[src/rtl/merge_tree_pkg.sv]
// merge_tree_pkg: shared widths, record word type and beat helpers for the merge tree
package merge_tree_pkg;
  localparam int KEEP_MAX = 512;
  localparam int REC_W = 64;
  typedef struct packed {
    logic last;
    logic [REC_W-1:0] record;
  } rec_word_t;
  function automatic int records_per_beat(input int axis_w, input int rec_w);
    return axis_w / rec_w;
  endfunction
  function automatic logic [KEEP_MAX-1:0] keep_mask(input int slot, input int rec_bytes = REC_W / 8);
    return {KEEP_MAX{1'b1}} >> (KEEP_MAX - (slot + 1) * rec_bytes);
  endfunction
endpackage

[src/rtl/merge_tree_collect.sv]
// merge_tree_collect: packs the root {last, record} stream into AXI4-Stream beats
module merge_tree_collect
  import merge_tree_pkg::*;
#(
  parameter int AXIS_TDATA_WIDTH = 512,
  parameter int RECORD_DATA_WIDTH = 64
) (
  input  logic                          i_clk,
  input  logic                          i_rst_n,
  input  logic [RECORD_DATA_WIDTH:0]    i_data,
  input  logic                          i_data_vld,
  output logic                          o_read,
  output logic                          m_axis_tvalid,
  input  logic                          m_axis_tready,
  output logic [AXIS_TDATA_WIDTH-1:0]   m_axis_tdata,
  output logic [AXIS_TDATA_WIDTH/8-1:0] m_axis_tkeep,
  output logic                          m_axis_tlast
);
  localparam int RPB = records_per_beat(AXIS_TDATA_WIDTH, RECORD_DATA_WIDTH);
  localparam int SW = $clog2(RPB);
  localparam int KW = AXIS_TDATA_WIDTH / 8;
  if (AXIS_TDATA_WIDTH % RECORD_DATA_WIDTH != 0 || RECORD_DATA_WIDTH % 8 != 0 ||
      RPB < 2 || (RPB & (RPB - 1)) != 0) begin : g_bad_params
    $error("merge_tree_collect: invalid AXIS_TDATA_WIDTH/RECORD_DATA_WIDTH");
  end
  logic [SW-1:0] slot;
  logic [RPB-2:0][RECORD_DATA_WIDTH-1:0] pack;
  logic [RPB-1:0][RECORD_DATA_WIDTH-1:0] beat;
  logic [RECORD_DATA_WIDTH-1:0] rec;
  logic last;
  logic closing;
  assign rec = i_data[RECORD_DATA_WIDTH-1:0];
  assign last = i_data[RECORD_DATA_WIDTH];
  assign closing = last || slot == SW'(RPB - 1);
  assign o_read = i_rst_n && i_data_vld && (!closing || !m_axis_tvalid || m_axis_tready);
  for (genvar k = 0; k < RPB - 1; k++) begin : g_lane
    assign beat[k] = SW'(k) == slot ? rec : SW'(k) < slot ? pack[k] : '0;
  end
  assign beat[RPB-1] = slot == SW'(RPB - 1) ? rec : '0;
  always_ff @(posedge i_clk or negedge i_rst_n)
    if (!i_rst_n) begin
      slot <= '0;
      pack <= '0;
      m_axis_tvalid <= 1'b0;
      m_axis_tdata <= '0;
      m_axis_tkeep <= '0;
      m_axis_tlast <= 1'b0;
    end else begin
      if (o_read) slot <= closing ? '0 : slot + 1'b1;
      for (int k = 0; k < RPB - 1; k++)
        if (o_read && !closing && slot == SW'(k)) pack[k] <= rec;
      if (o_read && closing) begin
        m_axis_tvalid <= 1'b1;
        m_axis_tdata <= beat;
        m_axis_tkeep <= KW'(keep_mask(int'(slot), RECORD_DATA_WIDTH / 8));
        m_axis_tlast <= last;
      end else if (m_axis_tready) m_axis_tvalid <= 1'b0;
    end
endmodule

[config.mk]
export PLATFORM = ihp-sg13g2
export DESIGN_NAME = merge_tree_collect
export DESIGN_NICKNAME = d
export VERILOG_FILES = /design/src/rtl/merge_tree_pkg.sv /design/src/rtl/merge_tree_collect.sv
export SDC_FILE = /design/constraint.sdc
export NUM_CORES = 1
export LEC_CHECK = 0
export BUFFER_PORTS_ARGS = -buffer_cell sg13g2_buf_2
export CORE_ASPECT_RATIO = 2
export CORE_MARGIN = 20
export CORE_UTILIZATION = 48
export DETAILED_ROUTE_END_ITERATION = 10
export PLACE_DENSITY = 0.66
export SLEW_MARGIN = 0
export SYNTH_ARGS = -nofsm -noshare
export SYNTH_HDL_FRONTEND = slang
export SYNTH_SLANG_ARGS = --single-unit
[constraint.sdc]
create_clock -name i_clk -period 2.3 [get_ports i_clk]
set_input_delay 0.345 -clock i_clk [delete_from_list [all_inputs] [get_ports i_clk]]
set_output_delay 0.345 -clock i_clk [all_outputs]
set_load 0.005 [all_outputs]
Word-level counts from Yosys, hierarchy flattened
Cells that the tools add are included.
- reductions and logical operators: 18
- muxes and demuxes: 18
- order comparisons: 7
- equal/unequal tests: 13
- add/subtract/negate cells: 3
- div/mod/pow operators: 0
- shift operators: 1
- $mul: 0
- bitwise logic cells: 0
- operators by type and width (operator ; count):
    64-bit 2-to-1 mux ; 15
    512-bit by 32-bit >> shifter with 64-bit output, first input constant ; 1
    3-bit == test, second input constant ; 4
    1-bit logical AND ; 11
    10-bit by 7-bit subtractor with 11-bit output, first input constant ; 1
    3-bit == test, first input constant ; 3
    3-bit less-than comparator, first input constant ; 3
    2-bit by 3-bit == test with 1-bit output, first input constant ; 2
    3-bit by 2-bit == test with 1-bit output, second input constant ; 2
    1-bit by 3-bit less-than comparator with 1-bit output, first input constant ; 2
    2-bit by 3-bit less-than comparator with 1-bit output, first input constant ; 2
    3-bit by 1-bit adder with 4-bit output, second input constant ; 1
    3-bit by 1-bit adder with 3-bit output, second input constant ; 1
    1-bit by 3-bit == test with 1-bit output, first input constant ; 1
    3-bit by 1-bit == test with 1-bit output, second input constant ; 1
    3-bit logical NOT ; 1
    1-bit logical OR ; 3
    3-bit 2-to-1 mux ; 1
    1-bit logical NOT ; 2
    1-bit 2-to-1 mux ; 2
    2-bit nonzero test ; 1
- bits in latches: 0
- logic and storage cells: 72
- bits in read-only memories: 0
- input bits: 69
- output and inout port bits: 579
- memory bits (writable): 0
- memories kept: 0
- register bits: 1029

Depth between registers and ports, before layout
Gate-level depths: netlist of the first run.
- word-level depth: 8
- gate-level depth with buffers: 10

Worst setup path before layout of the first run
OpenSTA, ideal clock, no wires.
- path type: in2reg
- start point: in i_data[64]
- end point: reg m_axis_tdata[388]
- stages: 8
- setup time: 0.122 ns
- setup slack: 0.999 ns
- arrival time: 1.179 ns
- buffers on the path: 5
- path through: buf_4 -> inv_1 -> a221oi_1 -> buf_4 -> buf_16 -> buf_16 -> buf_16 -> mux2_1
- word-level cells in the longest chain between the ends: 6
- ends and longest elaborated chain (item ; line ; text):
    start, declared ; merge_tree_collect.sv:10 ; input logic [RECORD_DATA_WIDTH:0] i_data,
    1-bit logical OR * ; merge_tree_collect.sv:34 ; assign closing = last || slot == SW'(RPB - 1);
    1-bit logical NOT ; merge_tree_collect.sv:35 ; assign o_read = i_rst_n && i_data_vld && (!closing || !m_axis_tvalid || m_axis_tready);
    1-bit logical OR (2 in series) ; merge_tree_collect.sv:35 ;
    1-bit logical AND ; merge_tree_collect.sv:35 ;
    1-bit logical AND * ; merge_tree_collect.sv:52 ; if (o_read && closing) begin
    end signal, assigned ; merge_tree_collect.sv:54 ; m_axis_tdata <= beat;
    end, declared ; merge_tree_collect.sv:15 ; output logic [AXIS_TDATA_WIDTH-1:0] m_axis_tdata,
Mark *: on every way between the ends. The rest lies on a longest branch, timed or not.
A chain may end at the register's enable or synchronous reset.

Worst setup path in the final report of the first run
- start point: reg slot[1]
- end point: reg pack[427] (netlist bit)
- word-level cells in the longest chain between the ends: 8
- elaborated cells on any way between the ends: 9
- ends and longest elaborated chain (item ; line ; text):
    start, declared ; merge_tree_collect.sv:26 ; logic [SW-1:0] slot;
    start signal, assigned ; merge_tree_collect.sv:49 ; if (o_read) slot <= closing ? '0 : slot + 1'b1;
    3-bit == test ; merge_tree_collect.sv:34 ;
    1-bit logical OR ; merge_tree_collect.sv:34 ;
    1-bit logical NOT ; merge_tree_collect.sv:35, merge_tree_collect.sv:51 ;
    1-bit logical OR (2 in series) ; merge_tree_collect.sv:35 ;
    1-bit logical AND ; merge_tree_collect.sv:35 ;
    1-bit logical AND ; merge_tree_collect.sv:51 ; if (o_read && !closing && slot == SW'(k)) pack[k] <= rec;
    1-bit logical AND * ; merge_tree_collect.sv:51 ;
    end signal, assigned by index ; merge_tree_collect.sv:51 ;
    end, declared ; merge_tree_collect.sv:27 ; logic [RPB-2:0][RECORD_DATA_WIDTH-1:0] pack;
Marks and branches as above.

==> run metrics, run 1 <==
total wire length=192800 um; Min-Delay Path Depth=2; Setup TNS Final=0 ns; R2R setup slack=~0.27 ns; synth top area cells=dfrbpq_1 58%, mux2_1 16%, buf_8 3.5%, a21oi_1 2.9%, buf_1 2.4%; final worst slack=around 0.27 ns; # IOs=648; First DRT Iteration DRCs=approximately 1800; P_sw=roughly 13 mW; synthesized instance count=3877; H-tree depth=5; worst reg2reg path endpoint=pack[427]; Via-to-Cell Ratio=6.469; multi-input logic area=27470 sq um; register area=47670 sq um; Fmax=between 0.4 and 0.5 GHz; vias in the first global route=between 30000 and 40000; routed len/inst=slightly below 40 um; number of remaining DRC errors=0; failing checks=max-fanout violations; largest net degree at the start of global routing=17; synthesized cell area=82420 sq um; share of cells above drive strength 1=20.03%; Area Growth Syn to Fin=15.94%; syn nets=a little under 4000; Initial Util=roughly half; critical path class=reg -> reg; clock group share of total power=27.4%; Flop pwr share=between 50% and 60%; CTS buffer count=171; Max clock buf depth=4; DP Worst Slack=~0.21 ns; initial antenna violation count=1; largest fanout on the critical path=8; vias=31950; post-route ant nets=0; Synth Warn #=1; Crit. End Element=register; Critical Path AT=about 2.3 ns; well tap count=0; Cell Int Power=roughly 47 mW; Final Slew Violations=0; fillers=8693; HP Start=i_data[56]; power density over cell area=635.1 nW/um^2; Synth top area share=57.84%; Gate power share=19.1%; Setup Skew=0.01483 ns; maxcap violations=0; drt first pass iters=5; CTS Root Cell=buf_16; nets=5002; detailed placer's ending HPWL=between 150000 and 200000 um; row cnt=154; clock sinks=a little under 1000; Hold Vio Cnt, Final=0; Antenna Cells=0; period utilization=88.12%; Util after Layout=56.06%; class of the worst hold path=in -> reg; Startpoint Class=register; max-fanout violation count=1; top_reg_cell synth=dfrbpq_1; DIE AREA=208500 sq um; Netlist cell types=26; die height=626.0 um; first-pass GRT wire length=277000 um; worst slew pin tran=0.6413 ns; clock slew at reported path FFs=0.02 ns; mean cell area of the mapped netlist=between 20 and 25 sq um; register area share after synthesis=57.84%; Synth Register Bits=973; Post-synth top cells=973 x dfrbpq_1, 705 x mux2_1, 277 x buf_1, 262 x nor2_1, 260 x a21oi_1; RR Startpoint=slot[1]; core area=170400 sq um; switching part of the total=21.87%; final worst path period need=2.027 ns; CTS tree=built; latest clock arrival within the worst-skew pair=~0.42 ns; Leak=~5400 nW; Synth area leader=dfrbpq_1; gr usage total=approximately an eighth; RD Place Congestion=0.5889; Port Buffers=647; status=complete, but fails checks; peak supply drop=0.01489 V; count leader, synth=dfrbpq_1; die width=333.0 um; headroom to the max-slew limit=74.42%; Finish-stage setup viols=0; cells on worst reg2reg path=7; RSZ-0062 raised after global routing=no; Post-CTS Setup Bufs=0; critical path data required time=2.59 ns; GR Overflow Total=0; Min-Delay Endpoint=pack[120]
-- metrics by stage --
| stage | hold slack [ns] | power (mW) | instances | area, sq um |
|---|---|---|---|---|
| floorplan | 0.2837 | 39.19 | 3877 | 82420 |
| global placement | 0.2885 | 44.02 | 4759 | 87490 |
| detailed placement | 0.2880 | 44.26 | 4759 | 87490 |
| CTS | 0.01627 | 60.89 | 4938 | 95560 |
| global route | 0.03157 | 62.98 | 4938 | 95560 |
| finish | 0.1663 | 60.69 | 4938 | 95560 |
-- sequential cells by signal (all words and copies together), names as in the netlist --
register / flops
m_axis_tkeep: 8
pack: 448
m_axis_tvalid: 1
slot: 3
m_axis_tlast: 1
m_axis_tdata: 512
-- layer usage --
metal	vias up	global-route usage [%]	wire length, um
Metal5	-	0	5
Metal4	2	0.1827	4449
Metal3	555	18.85	86490
Metal2	15300	29.24	101800
Metal1	16090	-	-
-- critical path, stage by stage (launching register included) --
cell	delay [ns]
dfrbpq_1	0.26
buf_1	0.22
buf_1	0.27
nand2b_1	0.21
nor2_2	0.36
buf_4	0.25
buf_1	0.14
mux2_1	0.19
-- cells in the final DEF (no fill, tap or decap), drive strengths merged, types with 70 or more instances in the layout --
cell type,synthesis,layout
nor2b,130,130
dfrbpq,973,973
o21ai,198,198
a21oi,323,323
nand3,132,132
nand2,197,197
inv,135,135
mux2,705,705
buf,474,1534
nor2,271,271
nand2b,70,70
-- worst max path at each step --
stage	startpoint	end	cells past startpoint	slack, ns
final	slot[1]	pack[427]	7	0.27
after global routing	slot[1]	pack[427]	7	0.1
after CTS	slot[1]	pack[427]	7	0.22
after detailed placement	slot[1]	pack[427]	7	0.21
after global placement	slot[1]	pack[431]	7	0.21
after floorplan	i_data[64]	m_axis_tdata[388]	8	1.0
-- power groups by stage --
stage               sequential, mW  combinational, mW  clock, mW
finish                        32.5               11.6       16.6
global route                  32.9               12.7       17.3
CTS                           32.5               11.7       16.7
detailed placement            32.6               11.6          0
global placement              32.6               11.5          0
floorplan                     32.0               7.21          0
-- final cells by class --
class | instances | area share [%]
Clock buffer | 178 | 8.427
Inverter | 135 | 0.7690
Multi-Input combinational cell | 2295 | 28.74
Sequential cell | 973 | 49.88
Timing Repair Buffer | 1357 | 12.18
-- cell families after synthesis --
family	synth area share (%)
multiplexers	15.52
AND/OR/NAND/NOR	8.630
buffers and inverters	8.841
AO/OA/AOI/OAI	9.173
flip-flops	57.84
-- what timing repair did --
action                    CTS  global route
gates resized for setup     0             0
hold buffers                1             0
hold endpoints to repair    1             0
(Power assumes the default switching activity.)
==> run 2, diff against run 1 <==
Settings changed: CORE_MARGIN 20 to 18.
==> run 2 against run 1 <==
The run still ends with max-fanout violations unresolved. Clock power about the same. Maximum frequency up 3.8%. Highest routed layer unchanged. Combinational power about the same. First-iteration DRC count up 0.83%. Via count down 0.55%. Cell area down 0.14%.
==> run metrics, run 2 (synthesized netlist as in run 1, its figures left out) <==
CTS buffer count=between 150 and 200; routed len/inst=38.49 um; final worst path period need=1.952 ns; grt Metal3 use=approximately a fifth; Leak=5396 nW; Setup TNS Final=0 ns; power density over cell area=635.9 nW/um^2; RD Place Congestion=0.5594; worst slew pin tran=0.6380 ns; max-fanout violation count=2; row cnt=154; DIE AREA=~200000 sq um; CTS Root Cell=buf_16; headroom to the max-slew limit=74.55%; most frequent cells in the layout=973 x dfrbpq_1, 713 x buf_2, 705 x mux2_1; CP dominant cell by count=buf_1; biggest regs=m_axis_tdata (512), pack (448), m_axis_tkeep (8); Critical Path AT=~2.3 ns; class of the worst hold path=in -> reg; clock slew at reported path FFs=0.02 ns; dpl cells=4758; GR Util Metal4=less than 1%; GRT busiest layer=Metal2; WP buf/inv=3; Area Growth Syn to Fin=15.78%; First DRT Iteration DRCs=roughly 1800; die height=622.0 um; R2R setup slack=0.35 ns; CTS tree=built; Finish-stage setup viols=0; Initial Util=slightly below 50%; GR Overflow Total=0; critical path class=reg -> reg; # IOs=about 650; crit-path max cell delay=slightly below 0.6 ns; grt Metal2 use=28.93%; maxcap violations=0; cells on worst reg2reg path=6; RR Startpoint=slot[2]; failing checks=max-fanout violations; peak supply drop=approximately 0.021 V; Port Buffers=about 650; first-pass GRT wire length=roughly 270000 um; Fmax=between 0.5 and 0.6 GHz; die width=329.0 um; share of cells above drive strength 1=around a fifth; total wire length=190000 um; Crit. End Element=register; Min-Delay Path Depth=2; vias=31770; core area=170200 sq um; nets=5000; CP Depth=6; Biggest register=m_axis_tdata; worst path cell trace=buf_1, nand2_1, buf_4, buf_1, a21oi_1, mux2_1; Max clock buf depth=4; largest net degree at the start of global routing=17; well tap count=0; detailed placer's ending HPWL=148100 um; vias in the first global route=between 30000 and 40000; Min-Delay Endpoint=pack[440]; critical path data required time=around 2.6 ns; Setup Skew=0.01523 ns; max FFs per register=512; RSZ-0062 raised after global routing=no; Via-to-Cell Ratio=approximately 6.4; Post-CTS Resized=0; Hold-fix buffers, CTS=0; Hold Vio Cnt, Final=0; status=complete, but fails checks; post-route ant nets=0; critical path's top delay family=buffers and inverters; HP Start=i_data[56]; Startpoint Class=register; non-filler instance count after layout=~5000; H-tree depth=5; clock sinks=973; number of remaining DRC errors=0; Post-CTS Setup Bufs=0; period utilization=84.85%; drt first pass iters=5; slowest cell on the critical path=nand2_1; commonest non-fill, non-tap cell in the layout=dfrbpq_1; latest clock arrival within the worst-skew pair=roughly 0.42 ns; initial antenna violation count=2; worst reg2reg path endpoint=m_axis_tdata[412]; gr usage total=11.84%; largest fanout on the critical path=8; Final Slew Violations=0
==> run 2: cell count changes in the layout (fill, tap and decap cells not counted), sizes merged <==
cell,delta
buf,-1
antennanp,+1
dlygate4sd3,-1
==> run 2: report_power, final <==
part           internal (mW)  switching, mW
Combinational           5.77           5.73
Sequential              30.4           2.13
Clock                   11.2           5.40
Total                   47.4           13.3
==> run 2: worst max path at each step <==
| stage | from | endpoint | slack [ns] |
|---|---|---|---|
| after floorplan | i_data[64] | m_axis_tdata[388] | 1.0 |
| after global placement | i_rst_n | pack[20] | 0.37 |
| after detailed placement | slot[2] | m_axis_tdata[412] | 0.31 |
| after CTS | slot[2] | m_axis_tdata[412] | 0.32 |
| after global routing | slot[2] | m_axis_tdata[412] | 0.19 |
| final | slot[2] | m_axis_tdata[412] | 0.35 |
==> run 2: worst reg2reg max path: stages, from the launching register on <==
cell      delay [ns]
dfrbpq_1        0.27
buf_1           0.25
nand2_1         0.58
buf_4           0.27
buf_1           0.18
a21oi_1         0.16
mux2_1          0.12
==> run 2: metal layers <==
| layer | vias up | share of wire, % | routed length, um |
|---|---|---|---|
| Metal1 | 16080 | - | - |
| Metal2 | 15110 | 53 | 99960 |
| Metal3 | 579 | 45 | 85250 |
| Metal4 | 6 | 2.5 | 4737 |
| Metal5 | - | 0.033 | 63 |
==> run 2: area by class of cell <==
type,count,area (sq um)
antenna,1,5.443
clock buffer,178,8052
fill,8650,74740
inverter,135,734.8
multi-input combinational,2295,27470
sequential,973,47670
timing repair buffer,1355,11500
==> run 2: stage by stage <==
| stage | total power [mW] | instance area, sq um | worst slack (ns) | hold slack [ns] | utilization, % |
|---|---|---|---|---|---|
| floorplan | 39.19 | 82420 | 0.9991 | 0.2837 | - |
| global placement | 43.98 | 87370 | 0.3689 | 0.2881 | 51.34 |
| detailed placement | 44.22 | 87370 | 0.3085 | 0.2897 | 51.34 |
| CTS | 60.86 | 95420 | 0.3191 | 0.01198 | 56.08 |
| global route | 62.93 | 95420 | 0.1914 | 0.005852 | 56.08 |
| finish | 60.68 | 95430 | 0.3484 | 0.1611 | 56.08 |
